This run uses the IHP SG13G2 PDK with a modified .lib file. The gates' delay, capacitance and power values were changed, so the results differ from those of the original IHP SG13G2. The other PDK files (.lef, .gds, wire RC) are unchanged.

**src/rtl/freq_result_calc.sv**
```systemverilog
// Result stage for the equal-precision frequency counter: turns raw gate counts into Hz and
// per-mille ratios with one shared 64/32 restoring divider, and optionally re-arms the counter.
module freq_result_calc #(
    parameter int unsigned F_BASE       = 200_000_000,
    parameter int unsigned RATIO_SCALE  = 1000,
    parameter int unsigned AUTO_RESTART = 1,
    parameter int unsigned RESTART_GAP  = 1000
) (
    input  logic        fbase,
    input  logic        rst,
    input  logic        done_sig,
    input  logic [31:0] fxCnt,
    input  logic [31:0] fbaseCnt,
    input  logic [31:0] dutyCnt,
    input  logic [31:0] delayCnt,
    input  logic        meas_req,
    output logic        meas_start,
    output logic [31:0] freq_hz,
    output logic [15:0] duty_pm,
    output logic [15:0] delay_pm,
    output logic        res_valid,
    output logic        busy,
    output logic        div_err,
    output logic        sat_flag,
    output logic        overrun
);

    localparam logic [31:0] F_BASE_C      = F_BASE[31:0];
    localparam logic [31:0] RATIO_SCALE_C = RATIO_SCALE[31:0];
    localparam logic [31:0] GAP_C         = RESTART_GAP[31:0];
    localparam logic        AUTO_C        = (AUTO_RESTART != 32'd0);

    typedef enum logic [1:0] {
        ST_IDLE = 2'd0,
        ST_LOAD = 2'd1,
        ST_DIV  = 2'd2,
        ST_OUT  = 2'd3
    } state_t;

    // Saturate a 64-bit quotient into 32 bits; MSB of the result is the overflow flag.
    function automatic logic [32:0] sat32(input logic [63:0] q);
        logic [32:0] r;
        if (q[63:32] != 32'd0) begin
            r = {1'b1, 32'hFFFF_FFFF};
        end else begin
            r = {1'b0, q[31:0]};
        end
        return r;
    endfunction

    // Saturate a 64-bit quotient into 16 bits; MSB of the result is the overflow flag.
    function automatic logic [16:0] sat16(input logic [63:0] q);
        logic [16:0] r;
        if (q[63:16] != 48'd0) begin
            r = {1'b1, 16'hFFFF};
        end else begin
            r = {1'b0, q[15:0]};
        end
        return r;
    endfunction

    state_t      state_r;
    state_t      state_nxt_s;

    logic [31:0] cnt_fx_r;
    logic [31:0] cnt_fbase_r;
    logic [31:0] cnt_duty_r;
    logic [31:0] cnt_delay_r;

    logic [1:0]  pass_r;
    logic [5:0]  iter_r;
    logic [63:0] dvd_r;
    logic [31:0] rem_r;

    logic [31:0] q_freq_r;
    logic [15:0] q_duty_r;
    logic [15:0] q_delay_r;
    logic        sat_acc_r;
    logic        zero_div_r;

    logic [31:0] gap_cnt_r;
    logic        gap_active_r;

    logic        capture_s;
    logic        req_accept_s;
    logic [31:0] mul_a_s;
    logic [31:0] mul_b_s;
    logic [63:0] product_s;
    logic [32:0] trial_s;
    logic        q_bit_s;
    logic [31:0] rem_nxt_s;
    logic [63:0] quot_full_s;
    logic        div_last_s;
    logic [32:0] sat32_s;
    logic [16:0] sat16_s;

    assign capture_s    = (state_r == ST_IDLE) && done_sig;
    assign req_accept_s = (state_r == ST_IDLE) && meas_req;

    // Operand select and shared multiplier feeding the dividend for the current pass.
    always_comb begin
        mul_a_s = 32'd0;
        mul_b_s = 32'd0;
        case (pass_r)
            2'd0: begin
                mul_a_s = cnt_fx_r;
                mul_b_s = F_BASE_C;
            end
            2'd1: begin
                mul_a_s = cnt_duty_r;
                mul_b_s = RATIO_SCALE_C;
            end
            2'd2: begin
                mul_a_s = cnt_delay_r;
                mul_b_s = RATIO_SCALE_C;
            end
            default: begin
                mul_a_s = 32'd0;
                mul_b_s = 32'd0;
            end
        endcase
        product_s = 64'(mul_a_s) * 64'(mul_b_s);
    end

    // One restoring-division step; remainder stays below the divisor so 33 bits suffice.
    always_comb begin
        trial_s = {rem_r, dvd_r[63]} - {1'b0, cnt_fbase_r};
        q_bit_s = ~trial_s[32];
        if (q_bit_s) begin
            rem_nxt_s = trial_s[31:0];
        end else begin
            rem_nxt_s = {rem_r[30:0], dvd_r[63]};
        end
        quot_full_s = {dvd_r[62:0], q_bit_s};
        div_last_s  = (iter_r == 6'd63);
        sat32_s     = sat32(quot_full_s);
        sat16_s     = sat16(quot_full_s);
    end

    // Next-state logic for the capture / load / divide / output sequence.
    always_comb begin
        state_nxt_s = state_r;
        case (state_r)
            ST_IDLE: begin
                if (done_sig) begin
                    if (fbaseCnt == 32'd0) begin
                        state_nxt_s = ST_OUT;
                    end else begin
                        state_nxt_s = ST_LOAD;
                    end
                end else begin
                    state_nxt_s = ST_IDLE;
                end
            end
            ST_LOAD: begin
                state_nxt_s = ST_DIV;
            end
            ST_DIV: begin
                if (div_last_s) begin
                    if (pass_r == 2'd2) begin
                        state_nxt_s = ST_OUT;
                    end else begin
                        state_nxt_s = ST_LOAD;
                    end
                end else begin
                    state_nxt_s = ST_DIV;
                end
            end
            ST_OUT: begin
                state_nxt_s = ST_IDLE;
            end
            default: begin
                state_nxt_s = ST_IDLE;
            end
        endcase
    end

    // FSM state register.
    always_ff @(posedge fbase or posedge rst) begin
        if (rst) begin
            state_r <= ST_IDLE;
        end else begin
            state_r <= state_nxt_s;
        end
    end

    // Count latch, divider datapath and per-pass quotient storage.
    always_ff @(posedge fbase or posedge rst) begin
        if (rst) begin
            cnt_fx_r    <= 32'd0;
            cnt_fbase_r <= 32'd0;
            cnt_duty_r  <= 32'd0;
            cnt_delay_r <= 32'd0;
            pass_r      <= 2'd0;
            iter_r      <= 6'd0;
            dvd_r       <= 64'd0;
            rem_r       <= 32'd0;
            q_freq_r    <= 32'd0;
            q_duty_r    <= 16'd0;
            q_delay_r   <= 16'd0;
            sat_acc_r   <= 1'b0;
            zero_div_r  <= 1'b0;
        end else begin
            case (state_r)
                ST_IDLE: begin
                    if (done_sig) begin
                        cnt_fx_r    <= fxCnt;
                        cnt_fbase_r <= fbaseCnt;
                        cnt_duty_r  <= dutyCnt;
                        cnt_delay_r <= delayCnt;
                        pass_r      <= 2'd0;
                        q_freq_r    <= 32'd0;
                        q_duty_r    <= 16'd0;
                        q_delay_r   <= 16'd0;
                        sat_acc_r   <= 1'b0;
                        zero_div_r  <= (fbaseCnt == 32'd0);
                    end
                end
                ST_LOAD: begin
                    dvd_r  <= product_s;
                    rem_r  <= 32'd0;
                    iter_r <= 6'd0;
                end
                ST_DIV: begin
                    dvd_r  <= quot_full_s;
                    rem_r  <= rem_nxt_s;
                    iter_r <= iter_r + 6'd1;
                    if (div_last_s) begin
                        pass_r <= pass_r + 2'd1;
                        case (pass_r)
                            2'd0: begin
                                q_freq_r  <= sat32_s[31:0];
                                sat_acc_r <= sat_acc_r | sat32_s[32];
                            end
                            2'd1: begin
                                q_duty_r  <= sat16_s[15:0];
                                sat_acc_r <= sat_acc_r | sat16_s[16];
                            end
                            2'd2: begin
                                q_delay_r <= sat16_s[15:0];
                                sat_acc_r <= sat_acc_r | sat16_s[16];
                            end
                            default: begin
                                sat_acc_r <= sat_acc_r;
                            end
                        endcase
                    end
                end
                ST_OUT: begin
                    pass_r <= 2'd0;
                end
                default: begin
                    pass_r <= 2'd0;
                end
            endcase
        end
    end

    // Result outputs, valid strobe, busy and sticky status flags.
    always_ff @(posedge fbase or posedge rst) begin
        if (rst) begin
            freq_hz   <= 32'd0;
            duty_pm   <= 16'd0;
            delay_pm  <= 16'd0;
            res_valid <= 1'b0;
            busy      <= 1'b0;
            div_err   <= 1'b0;
            sat_flag  <= 1'b0;
            overrun   <= 1'b0;
        end else begin
            res_valid <= (state_r == ST_OUT);
            if (capture_s) begin
                busy <= 1'b1;
            end else if (state_r == ST_OUT) begin
                busy <= 1'b0;
            end
            if (state_r == ST_OUT) begin
                freq_hz  <= q_freq_r;
                duty_pm  <= q_duty_r;
                delay_pm <= q_delay_r;
                div_err  <= div_err | zero_div_r;
                sat_flag <= sat_flag | sat_acc_r;
            end else if (req_accept_s) begin
                div_err  <= 1'b0;
                sat_flag <= 1'b0;
            end
            // A completion pulse outside IDLE (including the OUT cycle) is lost.
            if (done_sig && (state_r != ST_IDLE)) begin
                overrun <= 1'b1;
            end else if (req_accept_s) begin
                overrun <= 1'b0;
            end
        end
    end

    // Start pulse generation: manual request or automatic restart after the gap.
    always_ff @(posedge fbase or posedge rst) begin
        if (rst) begin
            meas_start   <= 1'b0;
            gap_cnt_r    <= 32'd0;
            gap_active_r <= 1'b0;
        end else begin
            if ((state_r == ST_OUT) && AUTO_C) begin
                meas_start   <= 1'b0;
                gap_cnt_r    <= GAP_C;
                gap_active_r <= 1'b1;
            end else if (req_accept_s) begin
                meas_start   <= 1'b1;
                gap_cnt_r    <= 32'd0;
                gap_active_r <= 1'b0;
            end else if (gap_active_r) begin
                if (gap_cnt_r <= 32'd1) begin
                    meas_start   <= 1'b1;
                    gap_cnt_r    <= 32'd0;
                    gap_active_r <= 1'b0;
                end else begin
                    meas_start <= 1'b0;
                    gap_cnt_r  <= gap_cnt_r - 32'd1;
                end
            end else begin
                meas_start <= 1'b0;
            end
        end
    end

endmodule
```
**config.mk**
```make
export PLATFORM = ihp-sg13g2
export DESIGN_NAME = freq_result_calc
export DESIGN_NICKNAME = d
export VERILOG_FILES = /design/src/rtl/freq_result_calc.sv
export SDC_FILE = /design/constraint.sdc
export NUM_CORES = 2
export LEC_CHECK = 0
export BUFFER_PORTS_ARGS = -buffer_cell sg13g2_buf_2
export CELL_PAD_IN_SITES_DETAIL_PLACEMENT = 1
export CELL_PAD_IN_SITES_GLOBAL_PLACEMENT = 1
export CORE_MARGIN = 20
export CORE_UTILIZATION = 40
export CTS_CLUSTER_SIZE = 5
export DETAILED_ROUTE_END_ITERATION = 6
export LIB_FILES = /design/modified/sg13g2_stdcell_typ_1p20V_25C.lib
export PLACE_DENSITY = 0.73
export SKIP_CTS_REPAIR_TIMING = 1
export SYNTH_ARGS = -nofsm -noshare
export SYNTH_HDL_FRONTEND = slang
export SYNTH_SLANG_ARGS = --single-unit
```
**constraint.sdc**
```tcl
create_clock -name fbase -period 15.9 [get_ports fbase]
set_input_delay 1.59 -clock fbase [delete_from_list [all_inputs] [get_ports fbase]]
set_output_delay 1.59 -clock fbase [all_outputs]
set_load 0.01 [all_outputs]
```
**ihp-sg13g2_excerpts/config.mk**
```make
# Some lines of ihp-sg13g2/config.mk
# A value set with ?= is a default, which the design's own settings replace.
export DONT_USE_CELLS += \
sg13g2_lgcp_1 \
sg13g2_sighold \
sg13g2_slgcp_1 \
sg13g2_dfrbp_2
export IO_PLACER_V ?= Metal2
export IO_PLACER_H ?= Metal3
export CORE_MARGIN ?= 17.5
export PLACE_DENSITY ?= 0.65
export MIN_ROUTING_LAYER    ?= Metal2
export MAX_ROUTING_LAYER    ?= Metal5
```
**ihp-sg13g2_excerpts/tech.lef**
```lef
# Some lines of ihp-sg13g2/lef/sg13g2_tech.lef
LAYER Metal1
  TYPE ROUTING ;
  DIRECTION HORIZONTAL ;
  PITCH 0.42 ;
  WIDTH 0.16 ;
END Metal1
LAYER Metal2
  TYPE ROUTING ;
  DIRECTION VERTICAL ;
  PITCH 0.48 ;
  WIDTH 0.20 ;
END Metal2
LAYER Metal3
  TYPE ROUTING ;
  DIRECTION HORIZONTAL ;
  PITCH 0.42 ;
  WIDTH 0.20 ;
END Metal3
LAYER Metal4
  TYPE ROUTING ;
  DIRECTION VERTICAL ;
  PITCH 0.48 ;
  WIDTH 0.20 ;
END Metal4
LAYER Metal5
  TYPE ROUTING ;
  DIRECTION HORIZONTAL ;
  PITCH 0.42 ;
  WIDTH 0.20 ;
END Metal5
# Some lines of ihp-sg13g2/lef/sg13g2_stdcell.lef
SITE CoreSite
  CLASS CORE ;
  SIZE 0.48 BY 3.78 ;
END CoreSite
```
**ihp-sg13g2_excerpts/setRC.tcl**
```tcl
# Some lines of ihp-sg13g2/setRC.tcl
# kohm/um and pF/um, for estimates until the routed wires are extracted.
set_layer_rc -layer Metal2 -resistance 2.53519E-03 -capacitance 1.69121E-04
set_layer_rc -layer Metal3 -resistance 1.54329E-03 -capacitance 1.82832E-04
set_layer_rc -layer Metal4 -resistance 6.31424E-04 -capacitance 1.66454E-04
set_layer_rc -layer Metal5 -resistance 6.84051E-04 -capacitance 8.57431E-05
set_wire_rc -signal -resistance 2.07259E-03 -capacitance 1.73072E-04
set_wire_rc -clock -resistance 2.48603E-03 -capacitance 1.44812E-04
```
**ihp-sg13g2_excerpts/modified/cells.lib**
```liberty
/* modified .lib (not the original values) */
/* An excerpt, not the whole library; the values are the modified ones that the flow read. Cells:
   for some kinds of gate, the type with the most total area after synthesis. It also covers part of
   the worst setup path after synthesis. Some of that path's arcs have their delay table, with only
   the index points near the path's slews and loads. Where several tables fit an arc's edges, the
   slowest sets its delay; tables that set no delay on this path are left out. Further tables are
   examples, with their first few index points only. Everything else is left out. */
/* /design/modified/sg13g2_stdcell_typ_1p20V_25C.lib (modified) */
library (sg13g2_stdcell_typ_1p20V_25C) {
  delay_model : table_lookup;
  capacitive_load_unit (1,pf);
  leakage_power_unit : "1pW";
  time_unit : "1ns";
  voltage_unit : "1V";
  nom_voltage : 1.2;
  power_lut_template (POWER_7x7ds1) {
    variable_1 : input_transition_time;
    variable_2 : total_output_net_capacitance;
  }
  lu_table_template (TIMING_DELAY_7x7ds1) {
    variable_1 : input_net_transition;
    variable_2 : total_output_net_capacitance;
  }
  power_lut_template (passive_POWER_7x1ds1) {
    variable_1 : input_transition_time;
  }
  cell (sg13g2_a21oi_1) {
    area : 9.072;
    cell_leakage_power : 65.2519;
    pin (Y) {
      direction : "output";
      function : "!((A1*A2)+B1)";
      max_capacitance : 0.3;
    }
    pin (A1) {
      direction : "input";
      capacitance : 0.00373726;
      rise_capacitance : 0.00370254;
      fall_capacitance : 0.00377198;
    }
    pin (A2) {
      direction : "input";
      capacitance : 0.00378137;
      rise_capacitance : 0.00383882;
      fall_capacitance : 0.00372392;
    }
    pin (B1) {
      direction : "input";
      capacitance : 0.00356908;
      rise_capacitance : 0.00365651;
      fall_capacitance : 0.00348166;
    }
  }
  cell (sg13g2_a21oi_2) {
    area : 14.5152;
    pin (Y) {
      direction : "output";
      function : "!((A1*A2)+B1)";
      max_capacitance : 0.6;
      timing () {
        related_pin : "A1";
        timing_sense : negative_unate;
        timing_type : combinational;
        cell_fall (TIMING_DELAY_7x7ds1) {
          index_1 ("0.0186, 0.0966");
          index_2 ("0.001, 0.0468, 0.078");
          values ( \
            "0.0530589, 0.196435, 0.290803", \
            "0.0936741, 0.25822, 0.353266" \
          );
        }
      }
    }
    pin (A1) {
      direction : "input";
      capacitance : 0.00720817;
      rise_capacitance : 0.00714006;
      fall_capacitance : 0.00727627;
    }
    pin (A2) {
      direction : "input";
      capacitance : 0.00753955;
      rise_capacitance : 0.00765249;
      fall_capacitance : 0.00742661;
    }
    pin (B1) {
      direction : "input";
      capacitance : 0.00699374;
      rise_capacitance : 0.00716925;
      fall_capacitance : 0.00681821;
    }
  }
  cell (sg13g2_and2_1) {
    area : 9.072;
    cell_leakage_power : 77.0616;
    pin (X) {
      direction : "output";
      function : "(A*B)";
      max_capacitance : 0.3;
      timing () {
        related_pin : "B";
        timing_sense : positive_unate;
        timing_type : combinational;
        cell_fall (TIMING_DELAY_7x7ds1) {
          index_1 ("0.0966, 0.174, 0.3294");
          index_2 ("0.001, 0.0234, 0.039");
          values ( \
            "0.167469, 0.266629, 0.327168", \
            "0.207883, 0.309361, 0.370106", \
            "0.265245, 0.372705, 0.433443" \
          );
        }
      }
    }
    pin (A) {
      direction : "input";
      capacitance : 0.00266969;
      rise_capacitance : 0.00267159;
      fall_capacitance : 0.00266778;
    }
    pin (B) {
      direction : "input";
      capacitance : 0.00266293;
      rise_capacitance : 0.00271897;
      fall_capacitance : 0.00260688;
    }
  }
  cell (sg13g2_buf_1) {
    area : 7.2576;
    cell_leakage_power : 57.3648;
    pin (X) {
      direction : "output";
      function : "A";
      max_capacitance : 0.3;
      timing () {
        related_pin : "A";
        timing_sense : positive_unate;
        timing_type : combinational;
        cell_fall (TIMING_DELAY_7x7ds1) {
          index_1 ("0.0186, 0.0966");
          index_2 ("0.001, 0.0234, 0.039, 0.0648");
          values ( \
            "0.0721967, 0.147811, 0.1956, 0.27423", \
            "0.117109, 0.194726, 0.242606, 0.321299" \
          );
        }
      }
    }
    pin (A) {
      direction : "input";
      capacitance : 0.00235393;
      rise_capacitance : 0.00238444;
      fall_capacitance : 0.00232341;
    }
  }
  cell (sg13g2_dfrbpq_1) {
    area : 48.9888;
    cell_leakage_power : 250.153;
    pin (Q) {
      direction : "output";
      function : "IQ";
      max_capacitance : 0.3;
      timing () {
        related_pin : "CLK";
        timing_sense : non_unate;
        timing_type : rising_edge;
        cell_rise (TIMING_DELAY_7x7ds1) {
          index_1 ("0.0186, 0.0966");
          index_2 ("0.001, 0.0234, 0.039");
          values ( \
            "0.275109, 0.389939, 0.466175", \
            "0.341234, 0.457076, 0.533516" \
          );
        }
      }
    }
    pin (CLK) {
      direction : "input";
      capacitance : 0.00265889;
      rise_capacitance : 0.00285058;
      fall_capacitance : 0.00243526;
      internal_power () {
        rise_power (passive_POWER_7x1ds1) {
          index_1 ("0.0186, 0.0966");
          values ( \
            "0.0125934, 0.012153" \
          );
        }
      }
    }
    pin (D) {
      direction : "input";
      capacitance : 0.00136284;
      rise_capacitance : 0.00135315;
      fall_capacitance : 0.00137253;
    }
    pin (RESET_B) {
      direction : "input";
      capacitance : 0.00488319;
      rise_capacitance : 0.00489273;
      fall_capacitance : 0.00487524;
    }
    ff (IQ,IQN) {
      clear : "RESET_B'";
      clocked_on : "CLK";
      next_state : "D";
    }
  }
  cell (sg13g2_inv_1) {
    area : 5.4432;
    cell_leakage_power : 63.0032;
    pin (Y) {
      direction : "output";
      function : "!(A)";
      max_capacitance : 0.3;
      timing () {
        related_pin : "A";
        timing_sense : negative_unate;
        timing_type : combinational;
        cell_rise (TIMING_DELAY_7x7ds1) {
          index_1 ("0.0186, 0.0966, 0.174");
          index_2 ("0.001, 0.0234");
          values ( \
            "0.0324922, 0.134137", \
            "0.0629368, 0.201259", \
            "0.0781457, 0.254427" \
          );
        }
      }
    }
    pin (A) {
      direction : "input";
      capacitance : 0.00332624;
      rise_capacitance : 0.00338627;
      fall_capacitance : 0.00326622;
    }
  }
  cell (sg13g2_mux2_1) {
    area : 18.144;
    cell_leakage_power : 147.803;
    pin (X) {
      direction : "output";
      function : "(!S*A0)+(S*A1)";
      max_capacitance : 0.3;
      timing () {
        related_pin : "A0";
        timing_sense : positive_unate;
        timing_type : combinational;
        cell_rise (TIMING_DELAY_7x7ds1) {
          index_1 ("0.0186, 0.0966, 0.174");
          index_2 ("0.001, 0.0234, 0.039");
          values ( \
            "0.0824283, 0.156109, 0.202423", \
            "0.119481, 0.193509, 0.239924", \
            "0.144695, 0.219655, 0.266219" \
          );
        }
      }
    }
    pin (A0) {
      direction : "input";
      capacitance : 0.00350349;
      rise_capacitance : 0.00355699;
      fall_capacitance : 0.00344998;
    }
    pin (A1) {
      direction : "input";
      capacitance : 0.00363461;
      rise_capacitance : 0.00368789;
      fall_capacitance : 0.00358132;
    }
    pin (S) {
      direction : "input";
      capacitance : 0.00636339;
      rise_capacitance : 0.0064217;
      fall_capacitance : 0.00630508;
    }
  }
  cell (sg13g2_nand2_1) {
    area : 7.2576;
    cell_leakage_power : 53.6221;
    pin (Y) {
      direction : "output";
      function : "!(A*B)";
      max_capacitance : 0.3;
    }
    pin (A) {
      direction : "input";
      capacitance : 0.00288593;
      rise_capacitance : 0.00292764;
      fall_capacitance : 0.00284422;
    }
    pin (B) {
      direction : "input";
      capacitance : 0.00297812;
      rise_capacitance : 0.00309603;
      fall_capacitance : 0.0028602;
    }
  }
  cell (sg13g2_nand2b_1) {
    area : 9.072;
    pin (Y) {
      direction : "output";
      function : "!(!A_N*B)";
      max_capacitance : 0.3;
      timing () {
        related_pin : "A_N";
        timing_sense : positive_unate;
        timing_type : combinational;
        cell_fall (TIMING_DELAY_7x7ds1) {
          index_1 ("0.0966, 0.174");
          index_2 ("0.001, 0.0234");
          values ( \
            "0.0958067, 0.193402", \
            "0.115988, 0.213884" \
          );
        }
      }
    }
    pin (A_N) {
      direction : "input";
      capacitance : 0.00224218;
      rise_capacitance : 0.0022721;
      fall_capacitance : 0.00221226;
    }
    pin (B) {
      direction : "input";
      capacitance : 0.00302537;
      rise_capacitance : 0.00314371;
      fall_capacitance : 0.00290704;
    }
  }
  cell (sg13g2_nor2_1) {
    area : 7.2576;
    cell_leakage_power : 48.0956;
    pin (Y) {
      direction : "output";
      function : "!(A+B)";
      max_capacitance : 0.3;
    }
    pin (A) {
      direction : "input";
      capacitance : 0.00364882;
      rise_capacitance : 0.00361462;
      fall_capacitance : 0.00368302;
    }
    pin (B) {
      direction : "input";
      capacitance : 0.00350287;
      rise_capacitance : 0.00359132;
      fall_capacitance : 0.00341441;
    }
  }
  cell (sg13g2_nor2b_1) {
    area : 9.072;
    pin (Y) {
      direction : "output";
      function : "!(A+!B_N)";
      max_capacitance : 0.3;
      timing () {
        related_pin : "B_N";
        timing_sense : positive_unate;
        timing_type : combinational;
        cell_rise (TIMING_DELAY_7x7ds1) {
          index_1 ("0.0186, 0.0966");
          index_2 ("0.001, 0.0234");
          values ( \
            "0.0740473, 0.209295", \
            "0.108592, 0.244095" \
          );
        }
      }
    }
    pin (A) {
      direction : "input";
      capacitance : 0.00350818;
      rise_capacitance : 0.00359686;
      fall_capacitance : 0.0034195;
    }
    pin (B_N) {
      direction : "input";
      capacitance : 0.00271912;
      rise_capacitance : 0.00275536;
      fall_capacitance : 0.00268289;
    }
  }
  cell (sg13g2_o21ai_1) {
    area : 9.072;
    cell_leakage_power : 72.1848;
    pin (Y) {
      direction : "output";
      function : "!((A1+A2)*B1)";
      max_capacitance : 0.3;
      timing () {
        related_pin : "A1";
        timing_sense : negative_unate;
        timing_type : combinational;
        cell_rise (TIMING_DELAY_7x7ds1) {
          index_1 ("0.0186, 0.0966, 0.174");
          index_2 ("0.001, 0.0234");
          values ( \
            "0.0882308, 0.295188", \
            "0.12586, 0.337962", \
            "0.150327, 0.37457" \
          );
        }
      }
      internal_power () {
        related_pin : "B1";
        rise_power (POWER_7x7ds1) {
          index_1 ("0.0186, 0.0966, 0.174");
          index_2 ("0.001, 0.0234, 0.039");
          values ( \
            "0.00305527, 0.00398177, 0.00396802", \
            "0.00277858, 0.00355597, 0.00362627", \
            "0.00304608, 0.003295, 0.00354099" \
          );
        }
      }
    }
    pin (A1) {
      direction : "input";
      capacitance : 0.00323669;
      rise_capacitance : 0.00332561;
      fall_capacitance : 0.00314776;
    }
    pin (A2) {
      direction : "input";
      capacitance : 0.00320698;
      rise_capacitance : 0.00338644;
      fall_capacitance : 0.00302751;
    }
    pin (B1) {
      direction : "input";
      capacitance : 0.00308124;
      rise_capacitance : 0.00316764;
      fall_capacitance : 0.00299485;
    }
  }
  cell (sg13g2_or2_1) {
    area : 9.072;
    cell_leakage_power : 95.3628;
    pin (X) {
      direction : "output";
      function : "(A+B)";
      max_capacitance : 0.3;
      timing () {
        related_pin : "A";
        timing_sense : positive_unate;
        timing_type : combinational;
        cell_rise (TIMING_DELAY_7x7ds1) {
          index_1 ("0.0186, 0.0966");
          index_2 ("0.001, 0.0234, 0.039");
          values ( \
            "0.0800407, 0.173724, 0.235399", \
            "0.132813, 0.22724, 0.28899" \
          );
        }
      }
    }
    pin (A) {
      direction : "input";
      capacitance : 0.00283906;
      rise_capacitance : 0.00282819;
      fall_capacitance : 0.00284992;
    }
    pin (B) {
      direction : "input";
      capacitance : 0.00264169;
      rise_capacitance : 0.0027013;
      fall_capacitance : 0.00258206;
    }
  }
  cell (sg13g2_xnor2_1) {
    area : 14.5152;
    cell_leakage_power : 99.3312;
    pin (Y) {
      direction : "output";
      function : "!(A^B)";
      max_capacitance : 0.3;
      timing () {
        related_pin : "B";
        timing_sense : positive_unate;
        timing_type : combinational;
        when : "A";
        cell_fall (TIMING_DELAY_7x7ds1) {
          index_1 ("0.0966, 0.174");
          index_2 ("0.001, 0.0234");
          values ( \
            "0.129947, 0.247026", \
            "0.155935, 0.27446" \
          );
        }
      }
      internal_power () {
        related_pin : "B";
        rise_power (POWER_7x7ds1) {
          index_1 ("0.0186, 0.0966, 0.174");
          index_2 ("0.001, 0.0234");
          values ( \
            "0.0106592, 0.0106149", \
            "0.0102074, 0.0104187", \
            "0.0102149, 0.0104373" \
          );
        }
      }
    }
    pin (A) {
      direction : "input";
      capacitance : 0.00640884;
      rise_capacitance : 0.00644668;
      fall_capacitance : 0.006371;
    }
    pin (B) {
      direction : "input";
      capacitance : 0.00580067;
      rise_capacitance : 0.00582496;
      fall_capacitance : 0.00577639;
    }
  }
}
```
(results with the modified .lib)
Word-level counts from Yosys, hierarchy flattened
Cells that the tools add are included.
Widths: inputs -> output; s select.
{"block": "op_classes", "n_addsub": 4, "mul": 1, "n_lt_le_gt_ge": 1, "eq_ne": 12, "muxes": 49, "bitwise_logic": 5, "n_reduce_logical": 23}
{"op": "$mux 32", "n": 8}
{"op": "$pmux 32 s2", "n": 2}
{"op": "$pmux 64 s2", "n": 1}
{"op": "$pmux 32 s3", "n": 1}
{"op": "$mux 16", "n": 5}
{"op": "$mul 32x32->64", "n": 1}
{"op": "$pmux 16 s2", "n": 2}
{"op": "$pmux 28 s2", "n": 1}
{"op": "$reduce_bool 48->1", "n": 1}
{"op": "$mux 33", "n": 1}
{"op": "$sub 33x32->33", "n": 1}
{"op": "$le 32x1->1 const B", "n": 1}
{"op": "$logic_not 32->1", "n": 1}
{"op": "$reduce_bool 32->1", "n": 1}
{"op": "$sub 32x1->32 const B", "n": 1}
{"op": "$mux 17", "n": 1}
{"op": "$mux 1", "n": 16}
{"op": "$reduce_and 4->1", "n": 4}
{"op": "$mux 2", "n": 6}
{"op": "$pmux 6 s2", "n": 1}
{"op": "$reduce_bool 2->1", "n": 6}
{"op": "$ne 2x2->1 const B", "n": 5}
{"op": "$pmux 2 s4", "n": 1}
{"op": "$add 6x1->6 const B", "n": 1}
{"op": "15 further kinds", "n": 26}
{"block": "totals", "ff_bits": 403, "out_inout_bits": 70, "elab_cells": 120}

Longest topological paths before layout
{"block": "logic_depth", "ltp_word": 7, "ltp_mapped": 38, "mapped_depth_nobuf": 26}

Worst setup path after synthesis
Ideal clock, no wire load.
{"block": "synth_timing", "path_type": "reg2reg", "startpoint": "reg pass_r[0]", "endpoint": "reg dvd_r[56]", "setup_ps": 232, "arrival_ps": 5930, "path_slack_ps": 9738, "stages_incl_launch_ff": 36, "path_buffers": 9, "period_less_slack_ps": 6162, "path_cell_list": "dfrbpq_1 > buf_8 > nor2b_1 > buf_4 > a22oi_1 > buf_1 > nand2b_1 > a221oi_1 > buf_2 > o21ai_1 > buf_1 > and2_1 > a221oi_1 > buf_1 > mux2_1 > and4_1 > o21ai_1 > and4_1 > buf_2 > or2_1 > buf_1 > mux2_1 > a21oi_1 > o21ai_1 > o21ai_1 > buf_2 > a21o_2 > a21oi_2 > o21ai_1 > a21oi_1 > o21ai_1 > a21oi_2 > o21ai_1 > a22oi_1 > xnor2_1 > a21oi_1"}
{"block": "synth_via", "elab_chain_len": 5, "elab_cells_between_ends": 8, "classes_between": "1 x mul; 2 x eq/ne; 3 x mux; 2 x reduce/logical"}
{"item": "from (decl)", "line": "70", "text": "logic [1:0] pass_r;"}
{"item": "from (signal assigned)", "line": "229", "text": "pass_r <= pass_r + 2'd1;"}
{"item": "$eq 2x2->1 / $eq 2x1->1 (equally long branches)", "line": "104", "text": "case (pass_r)"}
{"item": "$reduce_or 2->1 (no line)"}
{"item": "$pmux 28 s2", "line": "104"}
{"item": "$mul 32x32->64 (*)", "line": "122", "text": "product_s = 64'(mul_a_s) * 64'(mul_b_s);"}
{"item": "$pmux 64 s2 (*)", "line": "204", "text": "case (state_r)"}
{"item": "to (signal assigned)", "line": "220", "text": "dvd_r <= product_s;"}
{"item": "to (signal assigned)", "line": "225", "text": "dvd_r <= quot_full_s;"}
{"item": "to (decl)", "line": "72", "text": "logic [63:0] dvd_r;"}
Every way passes the cells marked *; elsewhere a longest branch is shown, timed or not.
A chain may end at the register's enable or synchronous reset.

Final worst setup path
{"block": "layout_timing", "startpoint": "reg pass_r[0]", "endpoint": "reg dvd_r[58]"}
The elaborated chain is that of the path after synthesis.

Cells and area after synthesis, for the excerpt's cell types
{"cell": "dfrbpq_1", "n": 403, "area_um2": 19742.5}
{"cell": "xnor2_1", "n": 629, "area_um2": 9130.1}
{"cell": "o21ai_1", "n": 658, "area_um2": 5969.4}
{"cell": "mux2_1", "n": 305, "area_um2": 5533.9}
{"cell": "a21oi_1", "n": 544, "area_um2": 4935.2}
{"cell": "buf_1", "n": 629, "area_um2": 4565.0}
{"cell": "nand2_1", "n": 623, "area_um2": 4521.5}
{"cell": "nor2_1", "n": 579, "area_um2": 4202.2}
{"cell": "nand2b_1", "n": 235, "area_um2": 2131.9}
{"cell": "and2_1", "n": 184, "area_um2": 1669.2}
{"cell": "nor2b_1", "n": 167, "area_um2": 1515.0}
{"cell": "or2_1", "n": 126, "area_um2": 1143.1}
{"cell": "inv_1", "n": 197, "area_um2": 1072.3}
{"cell": "a21oi_2", "n": 6, "area_um2": 87.1}
{"cell": "other types (22)", "n": 1612, "area_um2": 19509.0}
{"cell": "all cells", "n": 6897, "area_um2": 85727.3}

Worst setup path after synthesis, arc by arc
Ideal clock, no wire load.
{"block": "synth_launch", "path_type": "reg2reg", "launch_clk_at_ns": 0.0000}
{"cell": "dfrbpq_1", "arc": "CLK -> Q", "edge_in_out": "rise -> rise", "in_slew_ns": 0.0000, "output_load_pF": 0.0091, "cell_delay_ns": 0.3006}
{"cell": "buf_8", "arc": "A -> X", "edge_in_out": "rise -> rise", "in_slew_ns": 0.0846, "output_load_pF": 0.0297, "cell_delay_ns": 0.1360}
{"cell": "nor2b_1", "arc": "B_N -> Y", "edge_in_out": "rise -> rise", "in_slew_ns": 0.0426, "output_load_pF": 0.0040, "cell_delay_ns": 0.1029}
{"cell": "buf_4", "arc": "A -> X", "edge_in_out": "rise -> rise", "in_slew_ns": 0.0584, "output_load_pF": 0.0287, "cell_delay_ns": 0.1575}
{"cell": "a22oi_1", "arc": "A2 -> Y", "edge_in_out": "rise -> fall", "in_slew_ns": 0.0641, "output_load_pF": 0.0023, "cell_delay_ns": 0.1056}
{"cell": "buf_1", "arc": "A -> X", "edge_in_out": "fall -> fall", "in_slew_ns": 0.0950, "output_load_pF": 0.0301, "cell_delay_ns": 0.2143}
{"cell": "nand2b_1", "arc": "A_N -> Y", "edge_in_out": "fall -> fall", "in_slew_ns": 0.1373, "output_load_pF": 0.0036, "cell_delay_ns": 0.1179}
{"cell": "a221oi_1", "arc": "B1 -> Y", "edge_in_out": "fall -> rise", "in_slew_ns": 0.0449, "output_load_pF": 0.0028, "cell_delay_ns": 0.1769}
{"cell": "buf_2", "arc": "A -> X", "edge_in_out": "rise -> rise", "in_slew_ns": 0.1576, "output_load_pF": 0.0164, "cell_delay_ns": 0.1876}
{"cell": "o21ai_1", "arc": "A2 -> Y", "edge_in_out": "rise -> fall", "in_slew_ns": 0.0684, "output_load_pF": 0.0023, "cell_delay_ns": 0.0794}
{"cell": "buf_1", "arc": "A -> X", "edge_in_out": "fall -> fall", "in_slew_ns": 0.0571, "output_load_pF": 0.0211, "cell_delay_ns": 0.1631}
{"cell": "and2_1", "arc": "B -> X", "edge_in_out": "fall -> fall", "in_slew_ns": 0.1006, "output_load_pF": 0.0037, "cell_delay_ns": 0.1814}
{"cell": "[12 not listed]"}
{"cell": "o21ai_1", "arc": "A1 -> Y", "edge_in_out": "fall -> rise", "in_slew_ns": 0.1090, "output_load_pF": 0.0028, "cell_delay_ns": 0.1467}
{"cell": "buf_2", "arc": "A -> X", "edge_in_out": "rise -> rise", "in_slew_ns": 0.1063, "output_load_pF": 0.0134, "cell_delay_ns": 0.1587}
{"cell": "a21o_2", "arc": "A1 -> X", "edge_in_out": "rise -> rise", "in_slew_ns": 0.0578, "output_load_pF": 0.0136, "cell_delay_ns": 0.1862}
{"cell": "a21oi_2", "arc": "A1 -> Y", "edge_in_out": "rise -> fall", "in_slew_ns": 0.0693, "output_load_pF": 0.0089, "cell_delay_ns": 0.1067}
{"cell": "o21ai_1", "arc": "A1 -> Y", "edge_in_out": "fall -> rise", "in_slew_ns": 0.0959, "output_load_pF": 0.0038, "cell_delay_ns": 0.1524}
{"cell": "a21oi_1", "arc": "A2 -> Y", "edge_in_out": "rise -> fall", "in_slew_ns": 0.1076, "output_load_pF": 0.0063, "cell_delay_ns": 0.1470}
{"cell": "o21ai_1", "arc": "A1 -> Y", "edge_in_out": "fall -> rise", "in_slew_ns": 0.0958, "output_load_pF": 0.0076, "cell_delay_ns": 0.1884}
{"cell": "a21oi_2", "arc": "A2 -> Y", "edge_in_out": "rise -> fall", "in_slew_ns": 0.1526, "output_load_pF": 0.0089, "cell_delay_ns": 0.1498}
{"cell": "o21ai_1", "arc": "A1 -> Y", "edge_in_out": "fall -> rise", "in_slew_ns": 0.0930, "output_load_pF": 0.0039, "cell_delay_ns": 0.1516}
{"cell": "a22oi_1", "arc": "A2 -> Y", "edge_in_out": "rise -> fall", "in_slew_ns": 0.1082, "output_load_pF": 0.0058, "cell_delay_ns": 0.1526}
{"cell": "xnor2_1", "arc": "B -> Y", "edge_in_out": "fall -> fall", "in_slew_ns": 0.1401, "output_load_pF": 0.0037, "cell_delay_ns": 0.1589}
{"cell": "a21oi_1", "arc": "A2 -> Y", "edge_in_out": "fall -> rise", "in_slew_ns": 0.0735, "output_load_pF": 0.0014, "cell_delay_ns": 0.1131}
{"block": "synth_path_end", "arrival_ns": 5.9304, "required_time_ns": 15.6685, "path_slack_ns": 9.7381}

(results with the modified .lib)
==> flow_summary.toml <==
[logic_synthesis]
syn_avg_cell_area_sq_um = 12.4
yosys_warnings = 1
synth_seq_area_share = 0.230
synth_seq_cells = 403
synth_cell_types = 36
netlist_instances = 6897
syn_area_sq_mm = 0.0857
synth_ff_type = "dfrbpq_1"
synth_nets = 7029

[floorplanning]
die_area_sq_mm = 0.253
die_x_um = 503
initial_core_util = 0.405
ios = 202
die_h_um = 503
tapCellCount = 0
std_cell_rows = 121
core_area_sq_mm = 0.212

[finish]
layout_commonest_cell = "o21ai_1"
nets = 6920
seq_area_sq_mm = 0.0197
drive_gt1_frac = 0.0482
n_antenna_cell = 0
fillers = 15600
area_growth_pct = 3.07
final_cell_mix = "658 x o21ai_1, 629 x xnor2_1, 623 x nand2_1, 579 x nor2_1, 544 x a21oi_1"
multi_input_area_sq_mm = 0.0572

[worst_setup_path]
crit_path_end_kind = "flip-flop"
critPathMaxFanout = 8
criticalPathCategory = "reg -> reg"
crit_top_cell = "buf_1"
critical-path-slowest-cell = "xor2_1"
startpoint_type = "flip-flop"
arrival_ns = 9.21
cp.required_ns = 16.20
critPathMaxStageDelay_ns = 0.44

[global_route]
grt_pass1_vias = 46500
track_usage = 0.111
grt_overflow = 0
antenna_found_initial = 0
grt_max_degree = 17
grt_pass1_wl_um = 335000

[detailed_routing]
drtIter0Drc = 2611
antenna_left = 0
finalWirelength_um = 224000
drt-wirelength-per-cell_um = 32.9
route.vias.total = 46500
drt_first_pass_iters = 5
viasPerCell = 6.83
drc = 0

[clock_network]
clkSlewWorstSetupHoldPaths_ns = 0.04
cts_num_sinks = 403
cts-htree-levels = 4
cts_tree = "built"
cts.root.buffer_cell = "buf_16"
clkLatencyLatePin_ns = 0.54
clk_path_buf_depth = 3
cts_made_buffers = 98

[place]
dp.final_hpwl_um = 185000
gp_congestion = 0.511
io_buffers = 201

[timing]
clock_skew_ns = 0.0600
drv_fanout = 1
period_share = 0.560
final_max_slew_viol_count = 0
rsz0062_at_grt = "no"
worstMarginPinSlew_ns = 0.795
setup_viol = 0
layout_min_cycle_time_ns = 8.91
slew_headroom = 0.683
max_freq_mhz = 112
hold_violations = 0
finalSetupTns_ns = 0

[hold_path]
hold_class = "reg -> reg"

[run_status]
violations = "fanout limit"
status = "finished, violations left"

[job]
maxCapViolCount = 0
[final timing paths]
| check | slack (ns) | end | cells past startpoint | start |
|---|---|---|---|---|
| max in group asynchronous | 10.97 | cnt_delay_r[16]$_DFFE_PP0P_ | 11 | rst |
| min reg2reg | 0.48 | q_delay_r[9]$_DFFE_PP0P_ | 2 | q_delay_r[9]$_DFFE_PP0P_ |
| min | 0.48 | q_delay_r[9]$_DFFE_PP0P_ | 2 | q_delay_r[9]$_DFFE_PP0P_ |
| min in group asynchronous | 1.67 | q_duty_r[13]$_DFFE_PP0P_ | 2 | rst |
| max | 6.99 | dvd_r[58]$_DFFE_PP0P_ | 33 | pass_r[0]$_DFFE_PP0P_ |
| max reg2reg | 6.99 | dvd_r[58]$_DFFE_PP0P_ | 33 | pass_r[0]$_DFFE_PP0P_ |
[logic make-up (layout without fill, tap and decap cells)]
kind of cell,Yosys count,after routing,synth area share
xor gates and xnor gates,860,860,0.146
DFF,403,403,0.230
muxes,305,305,0.0646
AOI/OAI and AO/OA,1658,1658,0.193
and+or+nand+nor,2602,2602,0.264
buffers and inverters,1069,975,0.102
[registers in the layout (all words and copies together) (netlist names), 2 cells and up]
register	cells
cnt_fx_r	32
delay_pm	16
freq_hz	32
gap_cnt_r	32
pass_r	2
cnt_duty_r	32
duty_pm	16
q_duty_r	16
dvd_r	64
cnt_delay_r	32
cnt_fbase_r	32
iter_r	6
rem_r	32
q_delay_r	16
state_r	2
q_freq_r	32
[per-layer routing]
metal,wire (um),global-route usage,vias up
Metal3,96400,0.173,1240
Metal1,-,-,23200
Metal2,117000,0.275,22000
Metal4,10400,0.00534,13
Metal5,238,0.000201,-
[metrics by stage]
| stage | hold WS (ns) | setup slack, ns | util | instances | cell area (sq um) |
|---|---|---|---|---|---|
| after global placement | 0.456 | 7.34 | 0.393 | 6688 | 83200 |
| final | 0.479 | 6.99 | 0.418 | 6803 | 88400 |
| after detailed placement | 0.463 | 7.07 | 0.393 | 6688 | 83200 |
| after CTS | 0.463 | 7.01 | 0.418 | 6803 | 88400 |
| after global routing | 0.499 | 6.40 | 0.418 | 6803 | 88400 |
| after floorplan | 0.439 | 2.44 | - | 6897 | 85700 |
[cells in the mapped netlist (6+ instances only)]
cell type  count  area, sq um
nor2b_1      167         1520
a22oi_1      177         1920
dfrbpq_1     403        19700
nand2b_1     235         2130
nor4_1        74          806
and2_1       184         1670
a21oi_1      544         4940
inv_1        197         1070
and3_1        55          699
nand3_1      172         1560
or3_1         51          648
nor2_1       579         4200
a21o_1       170         2160
buf_1        629         4570
nor3_1       136         1230
xor2_1       231         3350
xnor2_1      629         9130
or2_1        126         1140
nand2_1      623         4520
o21ai_1      658         5970
nand3b_1      97         1230
a21oi_2        6         87.1
and4_1        20          290
buf_2        136         1230
a221oi_1     102         1480
nand4_1       60          653
mux2_1       305         5530
buf_8         38          896
buf_4         68          987
or4_1         19          276
[layout make-up]
cell class | instances | share of cell area
clock buffers | 115 | 0.0582
inverters | 198 | 0.0122
multi-input cells | 5425 | 0.648
repair buffers | 662 | 0.0585
flip-flops and latches | 403 | 0.223
[worst max-delay path, delay by kind of cell (launching register included)]
| kind | cells | cell delay [ns] |
|---|---|---|
| buf+inv | 12 | 3.63 |
| xor+xnor | 6 | 1.67 |
| compound gates | 9 | 1.57 |
| simple gates | 5 | 1.20 |
| flops | 1 | 0.42 |
| mux | 1 | 0.20 |
Power is not shown: default switching activity piles up to over one toggle a cycle in this logic, so the estimate is an artifact.
